===== src/rtl/memshare_baseaddr_sched.sv =====
// memshare_baseaddr_sched: producer of MSGPASS base addresses for the
// memShare rebase stage.
// Holds a programmable cfg table. On start it copies the cfg table into a
// working table and walks a select through every entry once per layer.
// Between layers every working entry is advanced by a stride.
// Ports:
//   sys_clk, rstn             clock, synchronous active-low reset
//   cfg_we_i/idx_i/addr_i     cfg table write (accepted only in IDLE)
//   start_i, layer_stride_i   run request and per-layer increment
//   baseAddr_aggregation_o    working table, entry i at [i*W +: W]
//   baseAddr_sel_o, sel_valid_o, sel_ready_i   select handshake
//   layer_idx_o, busy_o, done_o                run status
module memshare_baseaddr_sched #(
  parameter int ADDR_WIDTH  = 8,
  parameter int BASE_NUM    = 4,
  parameter int LAYER_NUM   = 4,
  parameter int SEL_WIDTH   = $clog2(BASE_NUM),
  parameter int LAYER_WIDTH = (LAYER_NUM > 1) ? $clog2(LAYER_NUM) : 1
) (
  input  logic                           sys_clk,
  input  logic                           rstn,
  input  logic                           cfg_we_i,
  input  logic [SEL_WIDTH-1:0]           cfg_idx_i,
  input  logic [ADDR_WIDTH-1:0]          cfg_addr_i,
  input  logic                           start_i,
  input  logic [ADDR_WIDTH-1:0]          layer_stride_i,
  output logic [BASE_NUM*ADDR_WIDTH-1:0] baseAddr_aggregation_o,
  output logic [SEL_WIDTH-1:0]           baseAddr_sel_o,
  output logic                           sel_valid_o,
  input  logic                           sel_ready_i,
  output logic [LAYER_WIDTH-1:0]         layer_idx_o,
  output logic                           busy_o,
  output logic                           done_o
);

  typedef enum logic [1:0] {
    IDLE  = 2'd0,
    ISSUE = 2'd1,
    DONE  = 2'd2
  } state_t;

  state_t state_q;
  state_t state_d;

  logic [BASE_NUM-1:0][ADDR_WIDTH-1:0] cfg_q;
  logic [BASE_NUM-1:0][ADDR_WIDTH-1:0] work_q;
  logic [ADDR_WIDTH-1:0]               stride_q;
  logic [SEL_WIDTH-1:0]                sel_q;
  logic [LAYER_WIDTH-1:0]              layer_q;

  logic last_sel;
  logic last_layer;
  logic hs;

  assign last_sel   = (sel_q == SEL_WIDTH'(BASE_NUM - 1));
  assign last_layer = (layer_q == LAYER_WIDTH'(LAYER_NUM - 1));
  assign hs         = (state_q == ISSUE) && sel_ready_i;

  always_ff @(posedge sys_clk) begin
    if (!rstn) begin
      state_q <= IDLE;
    end else begin
      state_q <= state_d;
    end
  end

  always_comb begin
    state_d     = state_q;
    sel_valid_o = 1'b0;
    busy_o      = 1'b1;
    done_o      = 1'b0;
    case (state_q)
      IDLE: begin
        busy_o = 1'b0;
        if (start_i) begin
          state_d = ISSUE;
        end
      end
      ISSUE: begin
        sel_valid_o = 1'b1;
        if (sel_ready_i && last_sel && last_layer) begin
          state_d = DONE;
        end
      end
      DONE: begin
        done_o  = 1'b1;
        state_d = IDLE;
      end
      default: begin
        state_d = IDLE;
      end
    endcase
  end

  // The copy on start reads cfg_q before any same-cycle write lands,
  // so a simultaneous write only affects the following run.
  always_ff @(posedge sys_clk) begin
    if (!rstn) begin
      cfg_q    <= '0;
      work_q   <= '0;
      stride_q <= '0;
      sel_q    <= '0;
      layer_q  <= '0;
    end else begin
      if (cfg_we_i && (state_q == IDLE)) begin
        cfg_q[cfg_idx_i] <= cfg_addr_i;
      end
      if ((state_q == IDLE) && start_i) begin
        work_q   <= cfg_q;
        stride_q <= layer_stride_i;
        sel_q    <= '0;
        layer_q  <= '0;
      end else if (hs) begin
        if (!last_sel) begin
          sel_q <= sel_q + SEL_WIDTH'(1);
        end else if (!last_layer) begin
          // entries, select and layer move together on one edge
          sel_q   <= '0;
          layer_q <= layer_q + LAYER_WIDTH'(1);
          for (int i = 0; i < BASE_NUM; i++) begin
            work_q[i] <= work_q[i] + stride_q;
          end
        end
      end
    end
  end

  assign baseAddr_aggregation_o = work_q;
  assign baseAddr_sel_o         = sel_q;
  assign layer_idx_o            = layer_q;

endmodule


===== config.mk =====
export PLATFORM = ihp-sg13g2
export DESIGN_NAME = memshare_baseaddr_sched
export DESIGN_NICKNAME = d
export VERILOG_FILES = /design/src/rtl/memshare_baseaddr_sched.sv
export SDC_FILE = /design/constraint.sdc
export NUM_CORES = 1
export LEC_CHECK = 0
export BUFFER_PORTS_ARGS = -buffer_cell sg13g2_buf_2
export CAP_MARGIN = 20
export CELL_PAD_IN_SITES_DETAIL_PLACEMENT = 1
export CELL_PAD_IN_SITES_GLOBAL_PLACEMENT = 1
export CORE_MARGIN = 20
export CORE_UTILIZATION = 30
export CTS_CLUSTER_SIZE = 7
export DETAILED_ROUTE_END_ITERATION = 16
export PLACE_DENSITY_LB_ADDON = 0.1
export SLEW_MARGIN = 10
export SYNTH_ARGS = -nofsm -noshare
export SYNTH_HDL_FRONTEND = slang
export SYNTH_SLANG_ARGS = --single-unit

===== constraint.sdc =====
create_clock -name sys_clk -period 2.4 [get_ports sys_clk]
set_input_delay 0.48 -clock sys_clk [delete_from_list [all_inputs] [get_ports sys_clk]]
set_output_delay 0.48 -clock sys_clk [all_outputs]
set_load 0.01 [all_outputs]

==> run_results.csv <==
group,metric,value,unit
clocking,root_buffer,"buf_8",
clocking,h-tree-depth,4,
critical_path,crit_chain,"buf_1, a22oi_1, o21ai_1, nand3_1, a221oi_1, nor2_2, xnor2_1, o21ai_1",
placed_design,io_buffer_count,61,
cells_and_area,nets,792,
floorplan,die_h,214,um
power_and_ir_drop,leakagePower,1140,nW
detailed_routing,drt-initial-drc-count,187,
timing,period_needed,1770,ps
power_and_ir_drop,p_per_area,321,mW/mm^2
synthesis,synthCells,606,
cells_and_area,areaGrowthSynthToFinish,19.9,%
floorplan,ios,62,
clocking,insertion_delay,310,ps
clocking,cts-hold-fix-buffers,0,
grt,grt_max_degree,17,
critical_path,cp_common_cell,"o21ai_1",
critical_path,endpoint_kind,"register",
critical_path,cp.arrival,1920,ps
synthesis,ys_ff_latch,78,
critical_path,critPathMaxStageDelay,280,ps
critical_path,crit_path_max_fanout,6,
synthesis,syn_avg_cell_area,14.9,um^2
synthesis,synth_top_area_share,42.2,%
timing,rsz0062_at_grt,"no",
placed_design,place_ws,547,ps
floorplan,nWellTaps,0,
synthesis,synthDistinctLibCells,33,
synthesis,yosysWarnings,1,
detailed_routing,vias_per_cell,5.76,
floorplan,initial_core_util,30.7,%
timing,setup_violations,0,
timing,max_slew_margin,85.1,%
floorplan,die_area,0.0457,mm^2
timing,tightestPinTransition,374,ps
timing,drv_fanout,1,
clocking,clk_path_buf_depth,2,
cells_and_area,n_antenna_cell,0,
detailed_routing,num_vias,4430,
detailed_routing,drt_wl_total,22100,um
detailed_routing,drtPass1Iterations,4,
critical_path,start_kind,"register",
status,violations,"max-fanout violations",
timing,max_freq,566,MHz
synthesis,synthFlopType,"dfrbpq_1",
synthesis,yosys.area.top_type,"dfrbpq_1",
grt,grt_pass1_wl,34100,um
clocking,cts_setup_buffers,0,
grt,grt_pass1_vias,4807,
critical_path,required,2560,ps
floorplan,dieWidth,214,um
grt,overflow,0,
synthesis,yosysSeqAreaShare,42.2,%
synthesis,synthTopCellsByArea,"dfrbpq_1 42%, o21ai_1 5.6%, mux2_1 5.2%, nand2_1 5.0%, a21oi_1 4.9%",
detailed_routing,drc,0,
synthesis,syn-cell-area,0.00906,mm^2
placed_design,hpwl,17800,um
cells_and_area,layout-drive-gt1-share,10.8,%
hold_path,hp-class,"reg -> reg",
critical_path,worstSetupPathType,"reg -> reg",
clocking,path_clk_slew,30,ps
cells_and_area,most-common-layout-cells,"78 x dfrbpq_1, 78 x tiehi, 63 x nand2_1",
critical_path,critPathBufInv,1,
timing,clock_skew,20.9,ps
timing,maxSlewViolCount,0,
timing,hold_violations,0,
critical_path,cp_top_family,"compound AO/OA/AOI/OAI gates",
timing,fin_ws,632,ps
detailed_routing,ant_nets,0,
floorplan,placeableCoreArea,0.0295,mm^2
clocking,cts.repair.resized,0,
power_and_ir_drop,ir_drop,0.00283,V
grt,antenna_found_initial,0,
floorplan,num_rows,45,
grt,track_usage,6.61,%
critical_path,cpMaxStageDelayCell,"nand3_1",
clocking,numCtsBuffers,17,
clocking,cts_tree,"done",
cells_and_area,nFillCells,2138,
status,status,"complete, but fails checks",
detailed_routing,wl_per_cell,28.7,um
timing,finalCritPeriodShare,73.7,%
clocking,numClockSinks,78,
placed_design,place_congestion,0.491,
job,maxCapViolations,0,
timing,fin_tns_setup,0,ps
worst reg2reg max path, delay by kind of cell, from the launching register on:
| family | cells | stage delay, ps |
|---|---|---|
| AO/OA/AOI/OAI | 4 | 710 |
| XOR/XNOR | 1 | 120 |
| buffers and inverters | 1 | 170 |
| flip-flops | 1 | 240 |
| AND/OR/NAND/NOR | 2 | 390 |
power breakdown:
group	internal (mW)	switching, mW	total [mW]
Clock	1.00	0.453	1.45
Combinational	0.0801	0.132	0.212
Sequential	1.80	0.0242	1.82
Total	2.88	0.610	3.49
final timing paths:
check	start	end	depth (start not counted)	slack, ps
setup / recovery	stride_q[0]$_SDFFE_PN0P_	baseAddr_aggregation_o[14]$_SDFFE_PN0P_	8	630
hold / removal	cfg_q[7]$_SDFFE_PN0P_	cfg_q[7]$_SDFFE_PN0P_	2	310
setup reg to reg	stride_q[0]$_SDFFE_PN0P_	baseAddr_aggregation_o[14]$_SDFFE_PN0P_	8	630
hold reg to reg	cfg_q[7]$_SDFFE_PN0P_	cfg_q[7]$_SDFFE_PN0P_	2	310
cell type report:
cell class	instances	area, um^2	share of cell area, %
flip-flops and latches	78	3820	35.2
multi-input cells	466	4700	43.3
tie cells	78	566	5.21
clock inverters	2	10.9	0.100
clock buffers	17	749	6.90
repair buffers	114	938	8.64
inverters	14	76.2	0.702
kinds of logic after synthesis:
group	after synthesis	synth area share, %
simple gates	259	24.6
mux	26	5.21
xor+xnor	32	5.13
compound gates	149	16.9
buf+inv	61	5.87
flops	78	42.2
other cells	1	0.0801
state kept, by name, indices dropped and copies added, names as in the netlist:
register,cells
layer_idx_o,2
state_q,2
baseAddr_sel_o,2
baseAddr_aggregation_o,32
stride_q,8
cfg_q,32
synth_stat cells (2+ instances only):
library cell,number
dfrbpq_1,78
nand2_1,63
nor2_1,59
o21ai_1,56
a21oi_1,49
and2_1,38
buf_1,32
a221oi_1,26
mux2_1,26
xnor2_1,20
nand3_1,19
nand2b_1,18
a22oi_1,14
inv_1,14
or2_1,14
xor2_1,12
and3_1,10
nor3_1,10
buf_2,8
nand3b_1,7
nor2b_1,7
a21o_1,4
buf_4,4
nor4_1,4
or3_1,3
buf_8,2
nand2_2,2
nor2_2,2
layer usage:
layer | global-route usage (%) | vias to the layer above | wire length (um)
Metal3 | 11.3 | 50 | 10300
Metal4 | 0.0977 | 0 | 253
Metal5 | 0 | - | 0
Metal2 | 15.5 | 1972 | 11500
Metal1 | - | 2408 | -
through the flow:
stage	hold WS, ps	instance area (um^2)	instances	power (mW)	utilization [%]
2_1_floorplan	282	9620	683	1.98	-
3_3_place_gp	296	10100	750	2.05	34.3
3_5_place_dp	303	10100	750	2.05	34.3
4_1_cts	313	10900	769	3.52	36.8
5_1_grt	324	10900	769	3.60	36.8
6_report	309	10900	769	3.49	36.8
No activity file was read; power rests on OpenSTA's default activity.
